**src/rtl/audio_pkg.sv**
```systemverilog
// Shared audio types for the codec ADC/DAC paths.
// Sample width, stereo pair bundle and DAC serialiser states.
package audio_pkg;

    localparam int AUDIO_DATA_WIDTH = 16;

    typedef struct packed {
        logic [AUDIO_DATA_WIDTH-1:0] left;
        logic [AUDIO_DATA_WIDTH-1:0] right;
    } stereo_sample_t;

    typedef enum logic [1:0] {
        TX_IDLE,
        TX_ARM,
        TX_SHIFT,
        TX_PAD
    } dac_tx_state_t;

endpackage

```
**src/rtl/audio_dac_tx_if.sv**
```systemverilog
// Stereo sample stream from the DSP side into the DAC path.
// One pair moves on each cycle with valid and ready both high.
interface audio_dac_tx_if
    import audio_pkg::*;
#(
    parameter int DATA_WIDTH = AUDIO_DATA_WIDTH
) ();

    logic [DATA_WIDTH-1:0] sample_left;
    logic [DATA_WIDTH-1:0] sample_right;
    logic                  sample_valid;
    logic                  sample_ready;

    modport master (
        output sample_left,
        output sample_right,
        output sample_valid,
        input  sample_ready
    );

    modport slave (
        input  sample_left,
        input  sample_right,
        input  sample_valid,
        output sample_ready
    );

endinterface

```
**src/rtl/audio_sample_fifo.sv**
```systemverilog
// Single-clock FIFO of stereo pairs feeding the DAC serialiser.
// Pushes are refused while full, even when a pop lands in the same cycle.
module audio_sample_fifo
    import audio_pkg::*;
#(
    parameter type      T     = stereo_sample_t,
    parameter int       DEPTH = 8,
    localparam int      AW    = $clog2(DEPTH),
    localparam int      LW    = AW + 1
) (
    input  logic          clk,
    input  logic          rst_n,
    input  logic          push,
    input  T              wr_data,
    input  logic          pop,
    output T              rd_data,
    output logic          full,
    output logic          empty,
    output logic [LW-1:0] level
);

    T              mem [DEPTH];
    logic [AW-1:0] wr_ptr;
    logic [AW-1:0] rd_ptr;
    logic          push_ok;
    logic          pop_ok;

    assign full    = (level == LW'(DEPTH));
    assign empty   = (level == '0);
    assign push_ok = push & ~full;
    assign pop_ok  = pop & ~empty;
    assign rd_data = mem[rd_ptr];

    // Sample storage; contents need no reset since level gates reads.
    always_ff @(posedge clk) begin
        if (push_ok) begin
            mem[wr_ptr] <= wr_data;
        end
    end

    // Pointers wrap naturally at the power-of-two depth.
    always_ff @(posedge clk or negedge rst_n) begin
        if (!rst_n) begin
            wr_ptr <= '0;
            rd_ptr <= '0;
            level  <= '0;
        end else begin
            if (push_ok) begin
                wr_ptr <= wr_ptr + 1'b1;
            end
            if (pop_ok) begin
                rd_ptr <= rd_ptr + 1'b1;
            end
            if (push_ok && !pop_ok) begin
                level <= level + 1'b1;
            end else if (pop_ok && !push_ok) begin
                level <= level - 1'b1;
            end
        end
    end

endmodule

```
**src/rtl/audio_dac_tx.sv**
```systemverilog
// I2S transmitter toward the codec DAC, slaved to codec BCLK/DACLRCK.
// Buffers stereo pairs and shifts them out MSB first with a one-bit delay.
module audio_dac_tx
    import audio_pkg::*;
#(
    parameter int  DATA_WIDTH = AUDIO_DATA_WIDTH,
    parameter int  FIFO_DEPTH = 8,
    localparam int LW         = $clog2(FIFO_DEPTH) + 1,
    localparam int CW         = $clog2(DATA_WIDTH)
) (
    input  logic           clk_clk,
    input  logic           reset_reset_n,
    audio_dac_tx_if.slave  sample_if,
    output logic [LW-1:0]  fifo_level,
    output logic           underflow,
    input  logic           audio_interface_BCLK,
    input  logic           audio_interface_DACLRCK,
    output logic           audio_interface_DACDAT
);

    typedef struct packed {
        logic [DATA_WIDTH-1:0] left;
        logic [DATA_WIDTH-1:0] right;
    } pair_t;

    logic [1:0]            bclk_sync;
    logic [1:0]            lrck_sync;
    logic                  bclk_prev;
    logic                  lrck_prev;
    logic                  bclk_fall;
    logic                  lrck_edge;
    logic                  lrck_fall;
    logic                  ready_en;
    logic                  fifo_full;
    logic                  fifo_empty;
    logic                  push;
    pair_t                 wr_pair;
    pair_t                 rd_pair;
    dac_tx_state_t         state;
    logic [DATA_WIDTH-1:0] shift_q;
    logic [DATA_WIDTH-1:0] hold_q;
    logic [CW-1:0]         bit_cnt;
    logic                  dacdat_q;
    logic                  underflow_q;

    assign bclk_fall = bclk_prev & ~bclk_sync[1];
    assign lrck_edge = lrck_prev ^ lrck_sync[1];
    assign lrck_fall = lrck_prev & ~lrck_sync[1];

    assign sample_if.sample_ready = ready_en & ~fifo_full;
    assign push                   = sample_if.sample_valid & sample_if.sample_ready;
    assign wr_pair.left           = sample_if.sample_left;
    assign wr_pair.right          = sample_if.sample_right;

    assign underflow              = underflow_q;
    assign audio_interface_DACDAT = dacdat_q;

    // Bring the codec clocks into clk_clk and keep one stage for edge detect.
    always_ff @(posedge clk_clk or negedge reset_reset_n) begin
        if (!reset_reset_n) begin
            bclk_sync <= '0;
            lrck_sync <= '0;
            bclk_prev <= 1'b0;
            lrck_prev <= 1'b0;
        end else begin
            bclk_sync <= {bclk_sync[0], audio_interface_BCLK};
            lrck_sync <= {lrck_sync[0], audio_interface_DACLRCK};
            bclk_prev <= bclk_sync[1];
            lrck_prev <= lrck_sync[1];
        end
    end

    // Hold ready low through reset and open it on the first clock after.
    always_ff @(posedge clk_clk or negedge reset_reset_n) begin
        if (!reset_reset_n) begin
            ready_en <= 1'b0;
        end else begin
            ready_en <= 1'b1;
        end
    end

    audio_sample_fifo #(
        .T     (pair_t),
        .DEPTH (FIFO_DEPTH)
    ) u_fifo (
        .clk     (clk_clk),
        .rst_n   (reset_reset_n),
        .push    (push),
        .wr_data (wr_pair),
        .pop     (lrck_fall),
        .rd_data (rd_pair),
        .full    (fifo_full),
        .empty   (fifo_empty),
        .level   (fifo_level)
    );

    // Frame loading and bit serialiser; word-clock edges outrank bit clocks.
    always_ff @(posedge clk_clk or negedge reset_reset_n) begin
        if (!reset_reset_n) begin
            state       <= TX_IDLE;
            shift_q     <= '0;
            hold_q      <= '0;
            bit_cnt     <= '0;
            dacdat_q    <= 1'b0;
            underflow_q <= 1'b0;
        end else begin
            underflow_q <= lrck_fall & fifo_empty;
            if (lrck_fall) begin
                shift_q <= fifo_empty ? '0 : rd_pair.left;
                hold_q  <= fifo_empty ? '0 : rd_pair.right;
                state   <= TX_ARM;
            end else if (lrck_edge && state != TX_IDLE) begin
                shift_q <= hold_q;
                state   <= TX_ARM;
            end else if (bclk_fall) begin
                unique case (state)
                    TX_IDLE: begin
                        dacdat_q <= 1'b0;
                    end
                    TX_ARM: begin
                        dacdat_q <= shift_q[DATA_WIDTH-1];
                        shift_q  <= {shift_q[DATA_WIDTH-2:0], 1'b0};
                        bit_cnt  <= CW'(1);
                        state    <= TX_SHIFT;
                    end
                    TX_SHIFT: begin
                        dacdat_q <= shift_q[DATA_WIDTH-1];
                        shift_q  <= {shift_q[DATA_WIDTH-2:0], 1'b0};
                        bit_cnt  <= bit_cnt + 1'b1;
                        if (bit_cnt == CW'(DATA_WIDTH - 1)) begin
                            state <= TX_PAD;
                        end
                    end
                    TX_PAD: begin
                        dacdat_q <= 1'b0;
                    end
                endcase
            end
        end
    end

endmodule

```
**src/flat_wrapper.sv**
```systemverilog
// flat-port wrapper written by rule: the top's interface ports become plain ports
module audio_dac_tx_flat import audio_pkg::*;
#(
    parameter int  DATA_WIDTH = AUDIO_DATA_WIDTH,
    parameter int  FIFO_DEPTH = 8,
    localparam int LW         = $clog2(FIFO_DEPTH) + 1,
    localparam int CW         = $clog2(DATA_WIDTH)
)
  (clk_clk, reset_reset_n, fifo_level, underflow, audio_interface_BCLK, audio_interface_DACLRCK, audio_interface_DACDAT, sample_if_sample_left, sample_if_sample_right, sample_if_sample_valid, sample_if_sample_ready);
  audio_dac_tx_if #(.DATA_WIDTH(DATA_WIDTH)) sample_if_i ();
  input  logic clk_clk;
  input  logic reset_reset_n;
  output logic [LW-1:0] fifo_level;
  output logic underflow;
  input  logic audio_interface_BCLK;
  input  logic audio_interface_DACLRCK;
  output logic audio_interface_DACDAT;
  input wire logic [$bits(sample_if_i.sample_left)-1:0] sample_if_sample_left;
  input wire logic [$bits(sample_if_i.sample_right)-1:0] sample_if_sample_right;
  input wire logic [$bits(sample_if_i.sample_valid)-1:0] sample_if_sample_valid;
  output wire logic [$bits(sample_if_i.sample_ready)-1:0] sample_if_sample_ready;
  assign sample_if_i.sample_left = sample_if_sample_left;
  assign sample_if_i.sample_right = sample_if_sample_right;
  assign sample_if_i.sample_valid = sample_if_sample_valid;
  assign sample_if_sample_ready = sample_if_i.sample_ready;
  audio_dac_tx #(.DATA_WIDTH(DATA_WIDTH), .FIFO_DEPTH(FIFO_DEPTH)) u_core (.clk_clk(clk_clk), .reset_reset_n(reset_reset_n), .sample_if(sample_if_i), .fifo_level(fifo_level), .underflow(underflow), .audio_interface_BCLK(audio_interface_BCLK), .audio_interface_DACLRCK(audio_interface_DACLRCK), .audio_interface_DACDAT(audio_interface_DACDAT));
endmodule
```
**config.mk**
```make
export PLATFORM = ihp-sg13g2
export DESIGN_NAME = audio_dac_tx_flat
export DESIGN_NICKNAME = d
export VERILOG_FILES = /design/src/rtl/audio_pkg.sv /design/src/rtl/audio_dac_tx_if.sv /design/src/rtl/audio_sample_fifo.sv /design/src/rtl/audio_dac_tx.sv /design/src/flat_wrapper.sv
export SDC_FILE = /design/constraint.sdc
export NUM_CORES = 1
export LEC_CHECK = 0
export ABC_AREA = 1
export BUFFER_PORTS_ARGS = -buffer_cell sg13g2_buf_2
export CAP_MARGIN = 10
export CELL_PAD_IN_SITES_DETAIL_PLACEMENT = 1
export CELL_PAD_IN_SITES_GLOBAL_PLACEMENT = 1
export CORE_ASPECT_RATIO = 1.5
export CORE_MARGIN = 22
export CORE_UTILIZATION = 53
export DETAILED_ROUTE_END_ITERATION = 10
export PLACE_DENSITY_LB_ADDON = 0.1
export SYNTH_ARGS = -nofsm -noshare
export SYNTH_HDL_FRONTEND = slang
export SYNTH_SLANG_ARGS = --single-unit
```
**constraint.sdc**
```tcl
create_clock -name clk_clk -period 1.9 [get_ports clk_clk]
set_input_delay 0.38 -clock clk_clk [delete_from_list [all_inputs] [get_ports clk_clk]]
set_output_delay 0.38 -clock clk_clk [all_outputs]
set_load 0.005 [all_outputs]
```
# == After elaboration in Yosys (flattened, before gate mapping) ==
# Memory sizes are Yosys's and may differ from the RTL's.
# Cells that the tools add are included.
# op_classes
addsub,5
eq_ne,6
mux,17
bitwise,14
n_reduce_logical,19
# op_table
cell,count
16-bit 2-to-1 mux,6
"4-bit by 1-bit adder with 4-bit output, second input constant",2
"4-bit == test, second input constant",2
2-bit 2-to-1 mux,4
4-bit 2-to-1 mux,2
4-bit one-hot mux with 2 select lines,1
1-bit AND,7
"3-bit by 1-bit adder with 3-bit output, second input constant",2
1-bit NOT,6
3-bit AND reduction,2
2-bit nonzero test,3
3-bit nonzero test,2
"2-bit == test, second input constant",2
4-bit logical NOT,1
"4-bit by 1-bit inequality test with 1-bit output, second input constant",1
2-bit one-hot mux with 2 select lines,1
4-bit AND reduction,1
4-bit nonzero test,1
2-bit OR reduction,2
"4-bit by 1-bit subtractor with 4-bit output, second input constant",1
1-bit logical AND,3
"2-bit by 1-bit == test with 1-bit output, second input constant",1
1-bit logical NOT,2
2-bit logical NOT,1
4 further kinds,5
# word_totals
regBits,57
mem_bits_rw,256
in_bits,37
out_inout_bits,7
word_cells,76
n_memories,1
# mem_list
memory,words,width,rd,rd_ports_with_merged_regs,write_ports,line_no,text
u_core.u_fifo.mem,8,32,1,0,1,audio_sample_fifo.sv:22,T mem [DEPTH];

# == Longest topological paths before layout ==
# Gate-level depths: netlist of run 1.
# logic_depth
word_depth,9
depth_mapped,15
depth_no_buf,14

# == By module ==
# From an unflattened synthesis of run 1, not the netlist that was laid out.
# unflattened
hier_cells,1565
area_unflattened_um2,26882.8
# by_module_without_submodules
module,instances,cells_each,area_per_inst_um2,seq_area_each_um2
audio_sample_fifo,1,1265,22535.6,13031.0
audio_dac_tx,1,300,4347.2,2302.5

# == Least setup slack after synthesis of run 1 ==
# Ideal clock, no wire load.
# synth_timing
path_kind,in2reg
from,input port sample_if_sample_valid
to,memory u_core.u_fifo.mem[3][10] (netlist name)
setup_ps,127
arrival_time_ps,1054
t_required_ps,1773
setup_slack_ps,719
stages,8
path_buffers,4
path_cell_list,nand3_1 > buf_4 > nor2b_2 > nand3_1 > buf_1 > buf_8 > buf_8 > o21ai_1
# synth_via
elab_chain_len,4
# synth_lines
item,line_no,text
start: declaration,flat_wrapper.sv:20,input wire logic [$bits(sample_if_i.sample_valid)-1:0] sample_if_sample_valid;
1-bit AND,audio_dac_tx.sv:51,assign push = sample_if.sample_valid & sample_if.sample_ready;
1-bit AND,audio_sample_fifo.sv:30,assign push_ok = push & ~full;
1-bit 2-to-1 mux,audio_sample_fifo.sv:36,if (push_ok) begin
1-bit 2-to-1 mux (not written as such),audio_sample_fifo.sv:37,mem[wr_ptr] <= wr_data;
end: declaration,audio_sample_fifo.sv:22,
# No other way between the ends.

# == Worst setup path in the final report of run 1 ==
# layout_timing
from,register u_core.u_fifo.level[0]
to,memory u_core.u_fifo.mem[3][17] (netlist name)
# layout_via
elab_chain_len,7
# layout_lines
item,line_no,text
start: declaration,audio_sample_fifo.sv:19,output logic [LW-1:0] level
start signal: assignment,audio_sample_fifo.sv:55,level <= level + 1'b1;
start signal: assignment,audio_sample_fifo.sv:57,level <= level - 1'b1;
4-bit == test (*),audio_sample_fifo.sv:28,assign full = (level == LW'(DEPTH));
1-bit NOT (*),"audio_sample_fifo.sv:30, audio_dac_tx.sv:50",
1-bit AND,audio_dac_tx.sv:50,assign sample_if.sample_ready = ready_en & ~fifo_full;
1-bit AND,audio_dac_tx.sv:51,
1-bit AND (*),audio_sample_fifo.sv:30,
1-bit 2-to-1 mux (*),audio_sample_fifo.sv:36,
1-bit 2-to-1 mux (not written as such) (*),audio_sample_fifo.sv:37,
# Every way passes the cells marked *; elsewhere a longest branch is shown, timed or not.

==> reports/qor.csv, run 1 <==
metric;value;unit
place_inst;1948;
drive_gt1_frac;0.07950;
final_max_slew_viol_count;0;
clock_path_buffers;3;
worstSetupStartpoint;u_core.u_fifo.level[0];
final.fill_count;3179;
die_w;225.7;um
post-dp-hpwl;42970;um
die_h;316.5;um
layout_common_cells;nand2_1, dfrbpq_1, o21ai_1;
cp-end-kind;register;
synth_cells;1573;
taps;0;
fmax;567.8;MHz
initial_core_util;0.5388;
clk_latency;0.32;ns
cts.sinks;313;
grt_pass1_wl;88810;um
diodes;0;
ys_warn_count;1;
cts_buffers;49;
post_drt_wl_per_cell;28.67;um
crit_chain;nor2_2 > nand2_1 > nand3_1 > nor2b_2 > nand3_1 > buf_4 > buf_1 > nand2_1 > o21ai_1;
cts-hold-fix-buffers;0;
cap_violations;0;
grt_max_degree;9;
cts-root-buf;buf_8;
crit_cells;9;
gp_congestion;0.4786;
synthesis.area;26240;sq um
timing.rr.end;u_core.u_fifo.mem[3][17];
drt_iter0_markers;664;
core;48690;sq um
slowest_delay;0.35;ns
cp_top_family;simple AND/OR/NAND/NOR gates;
final_nets;2037;
fin_area;30920;sq um
drv_fanout;0;
num_vias;11890;
ys_ff_latch;313;
clock-skew-final;0.008357;ns
num_rows;71;
drtAntennaViolNets;0;
port_buffers;43;
place_ws;0.08898;ns
seq_area_frac_synth;0.5844;
vdd_drop_max;19.59;mV
utilization;0.6350;
antenna_found_initial;0;
worst_pin_slew;0.3399;ns
gr-total-overflow;0;
worstPathBufferInverterCount;2;
p_per_area;814.1;nW/um^2
fin_crit;1.761;ns
clk_pin_slew;0.03;ns
syn_avg_cell_area;16.68;sq um
syn2layout_area_growth;17.84;%
power.leakage;1088;nW
num_io_pins;44;
grt_usage;0.1076;
cts_tree;done;
start_kind;register;
hold_class;input pin to register;
final_common_cell;nand2_1;
dr.pass1.iters;4;
avgViaCountPerCell;5.944;
cp_max_fo;7;
htreeDepth;3;
hold_viol;0;
worstSetupPathType;register to register;
rr_worst_depth;9;
crit_path_end;u_core.u_fifo.mem[3][17];
setup_ws;0.1387;ns
finalWirelength;57330;um
required;2.08;ns
slew_headroom;0.8645;
place_area;28830;sq um
grt_pass1_vias;12350;
instances_no_fill;2000;
outcome;finished, final reports clean;
r2r-start;u_core.u_fifo.level[0];
worstHoldStart;audio_interface_BCLK;
r2r_slack;0.14;ns
finalSetupViolCount;0;
crit_arrival;1.95;ns
die_area;71430;sq um
post-route-period-util;0.9270;
drc;0;
synth_cell_types;26;
slowest_stage;nand3_1;
==> metrics by stage <==
step | total power [mW] | hold WS, ns | TNS, ns
after floorplan | 17.62 | 0.1836 | 0
after global placement | 19.39 | 0.1863 | 0
after detailed placement | 19.74 | 0.1848 | 0
after CTS | 25.18 | 0.1241 | 0
after global routing | 26.37 | 0.1072 | -0.3541
final | 25.17 | 0.1565 | 0
==> synth_stat cells, drive strengths merged <==
| master | number | area (sq um) |
|---|---|---|
| dfrbpq | 313 | 15330 |
| nand2 | 349 | 2555 |
| a21o | 1 | 12.70 |
| o21ai | 268 | 2431 |
| nand3 | 168 | 1524 |
| tiehi | 1 | 7.258 |
| nor2b | 1 | 12.70 |
| a221oi | 1 | 14.52 |
| and2 | 1 | 9.072 |
| nand2b | 127 | 1152 |
| xnor2 | 6 | 87.09 |
| buf | 113 | 1219 |
| nor3 | 2 | 18.14 |
| nor2 | 36 | 323.0 |
| nand3b | 1 | 12.70 |
| a21oi | 49 | 444.5 |
| inv | 79 | 460.9 |
| a22oi | 57 | 618.4 |
==> area by class of cell <==
class                   instances  area [sq um]  area share
tie cells                     257          1865     0.06033
multi-input cells            1067          9217      0.2981
flip-flops and latches        313         15330      0.4959
repair buffers                233          1965     0.06355
clock buffers                  50          2072     0.06701
clock inverters                 1         5.443   0.0001760
inverters                      79         460.9     0.01491
==> metal layers <==
layer	GRT usage	routed length [um]	share of wire
Metal3	0.1462	22040	0.38
Metal4	0.003558	1780	0.031
Metal5	0	0	0
Metal2	0.2996	33510	0.58
==> sequential cells by signal, indices dropped and copies added, names as in the netlist, 2 cells and up <==
| register | count |
|---|---|
| u_core.u_fifo.rd_ptr | 3 |
| u_core.u_fifo.wr_ptr | 3 |
| u_core.hold_q | 16 |
| u_core.u_fifo.mem | 256 |
| u_core.bclk_sync | 2 |
| u_core.u_fifo.level | 4 |
| u_core.bit_cnt | 4 |
| u_core.state | 2 |
| u_core.lrck_sync | 2 |
| u_core.shift_q | 16 |
==> report_power, final <==
group	internal (mW)	total (mW)	switching (mW)
registers	12.9	13.9	1.01
logic	2.33	5.89	3.56
clock network	3.47	5.39	1.91
==> how the worst min path moves through the flow <==
stage / end / slack [ns] / depth (start not counted)
after floorplan: u_core.bclk_sync[1] / 0.18 / 0
after global placement: u_core.bclk_sync[1] / 0.19 / 0
after detailed placement: u_core.bclk_sync[1] / 0.18 / 0
after CTS: u_core.bclk_sync[0] / 0.12 / 1
after global routing: u_core.bclk_sync[0] / 0.11 / 1
final: u_core.bclk_sync[0] / 0.16 / 1
==> timing repair <==
| action | 4_1_cts | 5_1_grt |
|---|---|---|
| endpoints found under the hold margin | 0 | 0 |
| setup buffers | 0 | 1 |
| setup endpoints to repair | 0 | 10 |
| gates resized for setup | 0 | 0 |
==> kinds of logic (layout without fill, tap and decap cells) <==
kind of cell	after synthesis	in the layout	synth area share
and+or+nand+nor	685	685	0.2137
AOI/OAI and AO/OA	376	376	0.1342
DFF	313	313	0.5844
buffers and inverters	192	363	0.06404
xor gates and xnor gates	6	6	0.003320
other	1	257	0.0002766
Note: power is estimated with default switching activity, not from simulation.
==> inputs of run 2 (changes only) <==
--- a/config.mk
+++ b/config.mk
@@ -14,7 +14,7 @@
 export CORE_MARGIN = 22
 export CORE_UTILIZATION = 53
 export DETAILED_ROUTE_END_ITERATION = 10
-export PLACE_DENSITY_LB_ADDON = 0.1
+export PLACE_DENSITY = 0.95
 export SYNTH_ARGS = -nofsm -noshare
 export SYNTH_HDL_FRONTEND = slang
 export SYNTH_SLANG_ARGS = --single-unit
==> run 2 against run 1 <==
Hold slack improved by 0.0016 ns. Non-clock buffer count increased by 3. Via count increased by 16%. Sequential power about the same. Critical path type unchanged. Clock-buffer cell count unchanged. Cell count increased by 0.15%. Combinational power increased by 9.2%. Routed wire length increased by 24%. Core utilization decreased by 0.15 points.
==> reports/qor.csv, run 2 (synthesis gave the netlist of run 1 again) <==
metric;value;unit;change
gp_congestion;0.4817;;+0.65%
instances_no_fill;2003;;+0.15%
r2r-start;u_core.u_fifo.level[0];;
post-dp-hpwl;45700;um;+6.3%
finalSetupViolCount;0;;unchanged
fin_area;30850;sq um;-0.23%
slowest_delay;0.25;ns;-0.10 ns
final_common_cell;nand2_1;;
power.leakage;1053;nW;-3.3%
p_switching;7.308;mW;+13%
grt_usage;0.1306;;+0.02302
tns;0;ns;unchanged
cts_buffers;49;;unchanged
final_nets;2040;;+0.15%
post_drt_wl_per_cell;35.41;um;+24%
largest_reg_flops;256;;unchanged
num_io_pins;44;;unchanged
cts.sinks;313;;unchanged
avgViaCountPerCell;6.891;;+16%
rr_worst_depth;8;;-1
syn2layout_area_growth;17.57;%;
holdPathEnd;u_core.lrck_sync[0];;
antenna_found_initial;0;;unchanged
outcome;finished, final reports clean;;
hold_class;input pin to register;;
crit_chain;nor2_2 > nand2_1 > nand3_1 > nor2_2 > nand3_1 > buf_1 > buf_1 > o21ai_1;;
cts_setup_buffers;0;;unchanged
worst_pin_slew;0.3301;ns;-0.009739 ns
cap_violations;0;;unchanged
cts_tree;done;;
drive_gt1_frac;0.07389;;-0.005611
initial_core_util;0.5388;;unchanged
required;2.04;ns;-0.04 ns
worstHoldStart;audio_interface_DACLRCK;;
place_ws;0.1096;ns;+0.02067 ns
slew_headroom;0.8683;;+0.003884
drt_iter0_markers;1344;;+100%
final_max_slew_viol_count;0;;unchanged
die_h;316.5;um;unchanged
finalPower;25.95;mW;+3.1%
dr.pass1.iters;4;;unchanged
p_clk_frac;0.210;;-0.004
grt_pass1_wl;105900;um;+19%
vdd_drop_max;12.26;mV;-37%
drc;0;;unchanged
slowest_stage;dfrbpq_1;;
grt_max_degree;9;;unchanged
worstSetupPathType;register to register;;
htreeDepth;3;;unchanged
core;48690;sq um;unchanged
hold_path_depth;1;;unchanged
finalWirelength;70920;um;+24%
fin_crit;1.752;ns;-0.008803 ns
intPower;18.64;mW;-0.21%
clock-skew-final;0.01378;ns;+0.005420 ns
clk_latency;0.32;ns;about the same
place_inst;1951;;+0.15%
top_regs;u_core.u_fifo.mem x256, u_core.hold_q x16, u_core.shift_q x16;;
cp_max_fo;8;;+1
drv_fanout;0;;unchanged
cts-root-buf;buf_8;;
post-route-period-util;0.9224;;-0.004633
seq_power_share;0.542;;-0.010
clock_path_buffers;3;;unchanged
regMostFlops;u_core.u_fifo.mem;;
taps;0;;unchanged
crit_arrival;1.89;ns;-0.06 ns
final.fill_count;3202;;+0.72%
fmax;570.6;MHz;+0.50%
cts-hold-fix-buffers;0;;unchanged
num_rows;71;;unchanged
p_comb_frac;0.248;;+0.014
hold_viol;0;;unchanged
r2r_slack;0.15;ns;about the same
drtAntennaViolNets;0;;unchanged
layout_common_cells;nand2_1, dfrbpq_1, o21ai_1;;
netSwitchingFraction;0.2816;;+0.02385
gr-total-overflow;0;;unchanged
p_per_area;841.3;nW/um^2;+3.3%
start_kind;register;;
place_area;28760;sq um;-0.25%
port_buffers;43;;unchanged
num_vias;13800;;+16%
clk_pin_slew;0.03;ns;about the same
diodes;0;;unchanged
setup_ws;0.1475;ns;+0.008803 ns
rsz0062_at_grt;false;;
cp-end-kind;register;;
cts_resized;0;;unchanged
die_area;71430;sq um;unchanged
timing.rr.end;u_core.u_fifo.mem[2][3];;
grt_pass1_vias;13450;;+8.9%
die_w;225.7;um;unchanged
run 2: layout make-up:
| class | count | area [sq um] | share of cell area |
|---|---|---|---|
| timing repair buffer | 236 | 1894 | 0.06140 |
| inverter | 79 | 460.9 | 0.01494 |
| sequential | 313 | 15330 | 0.4971 |
| multi-input combinational | 1067 | 9217 | 0.2988 |
| tie | 257 | 1865 | 0.06046 |
| clock inverter | 1 | 5.443 | 0.0001764 |
| clock buffer | 50 | 2072 | 0.06717 |
run 2: power by group through the flow:
stage	Sequential, mW	Clock, mW	Combinational (mW)
2_1_floorplan	13.5	0	4.08
3_3_place_gp	13.8	0	5.37
3_5_place_dp	14.0	0	5.84
4_1_cts	14.0	5.44	6.28
5_1_grt	14.2	5.65	7.04
6_report	14.1	5.45	6.43
run 2: per-layer routing:
| metal | track usage | routed length [um] | vias to the layer above |
|---|---|---|---|
| Metal5 | 0 | 38 | - |
| Metal4 | 0.01816 | 7501 | 8 |
| Metal3 | 0.1561 | 24600 | 914 |
| Metal2 | 0.3778 | 38780 | 6770 |
| Metal1 | - | - | 6111 |
run 2: worst max-delay path by stage:
| stage | slack [ns] | depth (start not counted) | end | from |
|---|---|---|---|---|
| floorplan | 0.72 | 8 | u_core.u_fifo.mem[3][10] | sample_if_sample_valid |
| global placement | 0.23 | 7 | u_core.u_fifo.mem[3][23] | sample_if_sample_valid |
| detailed placement | 0.11 | 7 | u_core.u_fifo.mem[3][25] | sample_if_sample_valid |
| CTS | 0.09 | 8 | u_core.u_fifo.mem[3][1] | u_core.u_fifo.level[0] |
| global route | 0.03 | 8 | u_core.u_fifo.mem[4][24] | u_core.u_fifo.level[0] |
| finish | 0.15 | 8 | u_core.u_fifo.mem[2][3] | u_core.u_fifo.level[0] |
run 2: per-stage QoR:
stage | utilization | hold slack [ns]
floorplan | - | 0.1836
global placement | 0.5905 | 0.1849
detailed placement | 0.5905 | 0.1889
CTS | 0.6332 | 0.1267
global route | 0.6335 | 0.1151
finish | 0.6335 | 0.1581
run 2: worst max-delay path, delay by kind of cell, from the launching register on:
family | cells | cell delay, ns
AO/OA/AOI/OAI | 1 | 0.22
buffers and inverters | 2 | 0.41
flip-flops | 1 | 0.25
AND/OR/NAND/NOR | 5 | 0.70
==> inputs of run 3 (changes only) <==
--- a/config.mk
+++ b/config.mk
@@ -13,6 +13,7 @@
 export CORE_ASPECT_RATIO = 1.5
 export CORE_MARGIN = 22
 export CORE_UTILIZATION = 53
+export CTS_BUF_LIST = sg13g2_buf_16
 export DETAILED_ROUTE_END_ITERATION = 10
 export PLACE_DENSITY = 0.95
 export SYNTH_ARGS = -nofsm -noshare
==> constraint.sdc (replaced) <==
create_clock -name clk_clk -period 2.2 [get_ports clk_clk]
set_input_delay 0.44 -clock clk_clk [delete_from_list [all_inputs] [get_ports clk_clk]]
set_output_delay 0.44 -clock clk_clk [all_outputs]
set_load 0.01 [all_outputs]
==> run 3 against run 2 <==
Flip-flop and latch count unchanged. Core utilization grew 0.082 points. Clock skew decreased by 0.0055 ns. Fmax down 7.8%. Global-route usage is 0.37 points higher. Via count down 0.61%. Combinational power decreased by 14%. First-iteration DRC count is 4.4% lower. Critical endpoint is now u_core.u_fifo.mem[5][21].
==> reports/qor.csv, run 3 (synthesis gave the netlist of run 1 again) <==
metric;value;unit;change
outcome;finished, final reports clean;;
final_max_slew_viol_count;0;;unchanged
crit_arrival;2.02;ns;+0.13 ns
cp_top_family;simple AND/OR/NAND/NOR gates;;
avgViaCountPerCell;6.908;;+0.24%
rsz0062_at_grt;false;;
p_switching;6.477;mW;-11%
wl_metal2;39200;um;+1.1%
num_io_pins;44;;unchanged
final.fill_count;3134;;-2.1%
route.metal3.wl;25000;um;+1.6%
syn2layout_area_growth;17.72;%;
final_nets;2023;;-0.83%
regArea;15330;sq um;unchanged
drv_fanout;0;;unchanged
grt_pass1_vias;13570;;+0.86%
clock_path_buffers;3;;unchanged
htreeDepth;3;;unchanged
tns;0;ns;unchanged
cts-root-buf;buf_16;;
cts_buffers;49;;unchanged
worstPathBufferInverterCount;2;;unchanged
initial_core_util;0.5388;;unchanged
slowest_delay;0.38;ns;+0.13 ns
drive_gt1_frac;0.07452;;+0.0006325
num_vias;13720;;-0.61%
port_buffers;43;;unchanged
top_regs;u_core.u_fifo.mem x256, u_core.hold_q x16, u_core.shift_q x16;;
clk_latency;0.27;ns;-0.05 ns
worst_pin_slew;0.3660;ns;+0.03582 ns
post-dp-hpwl;43850;um;-4.1%
num_rows;71;;unchanged
worstSetupPathType;register to register;;
post-route-period-util;0.8642;;-0.05811
taps;0;;unchanged
hold_class;register to register;;
cts_resized;0;;unchanged
p_comb_frac;0.244;;-0.004
die_h;316.5;um;unchanged
clk_pin_slew;0.03;ns;about the same
final_common_cell;nand2_1;;
seq_power_share;0.533;;-0.009
clock-skew-final;0.008263;ns;-0.005514 ns
finalWirelength;72370;um;+2.0%
gr-total-overflow;0;;unchanged
grt_pass1_wl;108300;um;+2.2%
slew_headroom;0.8540;;-0.01429
utilization;0.6343;;+0.0008190
drc;0;;unchanged
p_per_area;739.6;nW/um^2;-12%
grt_usage;0.1343;;+0.003669
wl_metal4;8094;um;+7.9%
grt_max_degree;9;;unchanged
die_area;71430;sq um;unchanged
drtAntennaViolNets;0;;unchanged
cp-end-kind;register;;
gp_congestion;0.4823;;+0.12%
core;48690;sq um;unchanged
post_drt_wl_per_cell;36.44;um;+2.9%
required;2.32;ns;+0.28 ns
slowest_stage;nand2_1;;
crit_chain;nor2_2 > nand2_1 > nand3_1 > nor2b_2 > nand2_1 > buf_4 > buf_1 > o21ai_1;;
place_ws;0.3038;ns;+0.1942 ns
cts-hold-fix-buffers;0;;unchanged
cts_setup_buffers;0;;unchanged
power.leakage;1068;nW;+1.5%
layout_common_cells;nand2_1, dfrbpq_1, o21ai_1;;
cts.sinks;313;;unchanged
finalSetupViolCount;0;;unchanged
largest_reg_flops;256;;unchanged
cts_tree;done;;
fmax;525.9;MHz;-7.8%
cp_max_fo;8;;unchanged
dr.pass1.iters;5;;+1
path_common_cell;nand2_1;;
p_clk_frac;0.223;;+0.013
fin_crit;1.901;ns;+0.1489 ns
multiInputGateArea;9217;sq um;unchanged
drt_iter0_markers;1285;;-4.4%
setup_ws;0.2987;ns;+0.1511 ns
vdd_drop_max;14.90;mV;+22%
die_w;225.7;um;unchanged
diodes;0;;unchanged
regMostFlops;u_core.u_fifo.mem;;
netSwitchingFraction;0.2835;;+0.001883
hold_viol;0;;unchanged
cap_violations;0;;unchanged
antenna_found_initial;0;;unchanged
start_kind;register;;
intPower;16.37;mW;-12%
## run 3: changes by cell type in the layout (fill, tap and decap cells not counted)
cell and change:
buf_1 -17, buf_16 +9, buf_2 +6, buf_4 -6, buf_8 -9
## run 3: power by group through the flow
stage,Clock [mW],Sequential [mW],Combinational [mW]
after floorplan,0,11.7,3.52
after global placement,0,12.0,4.55
after detailed placement,0,12.1,4.95
after CTS,5.10,12.2,5.42
after global routing,5.29,12.3,6.06
final,5.10,12.2,5.56
## run 3: layer usage
metal	GRT usage	vias up	part of all wire
Metal1	-	6079	-
Metal4	0.02715	11	0.11
Metal2	0.3831	6747	0.54
Metal3	0.1580	882	0.35
Metal5	0	-	0.0010
## run 3: final cells by class
class / instances / share of cell area
sequential: 313 / 0.4964
multi-input combinational: 1067 / 0.2984
clock buffer: 50 / 0.07343
clock inverter: 1 / 0.0001762
timing repair buffer: 219 / 0.05627
tie: 257 / 0.06039
inverter: 79 / 0.01492
## run 3: through the flow
step                      std cells  hold WS [ns]  area [sq um]  power (mW)
after global routing           1986        0.2085         30890       23.67
after floorplan                1829        0.1836         28100       15.22
after detailed placement       1935        0.1896         28610       17.00
after CTS                      1986        0.1982         30890       22.67
after global placement         1935        0.1848         28610       16.50
final                          1986        0.1962         30890       22.85
## run 3: worst paths after layout
| check | startpoint | to | slack (ns) | cells past startpoint |
|---|---|---|---|---|
| min reg2reg | u_core.bclk_sync[0] | u_core.bclk_sync[1] | 0.20 | 0 |
| max | u_core.u_fifo.level[0] | u_core.u_fifo.mem[5][21] | 0.30 | 8 |
| max reg2reg | u_core.u_fifo.level[0] | u_core.u_fifo.mem[5][21] | 0.30 | 8 |
| min in group asynchronous | reset_reset_n | u_core.u_fifo.level[3] | 0.45 | 1 |
| min | u_core.bclk_sync[0] | u_core.bclk_sync[1] | 0.20 | 0 |
| max in group asynchronous | reset_reset_n | u_core.shift_q[3] | 1.16 | 3 |
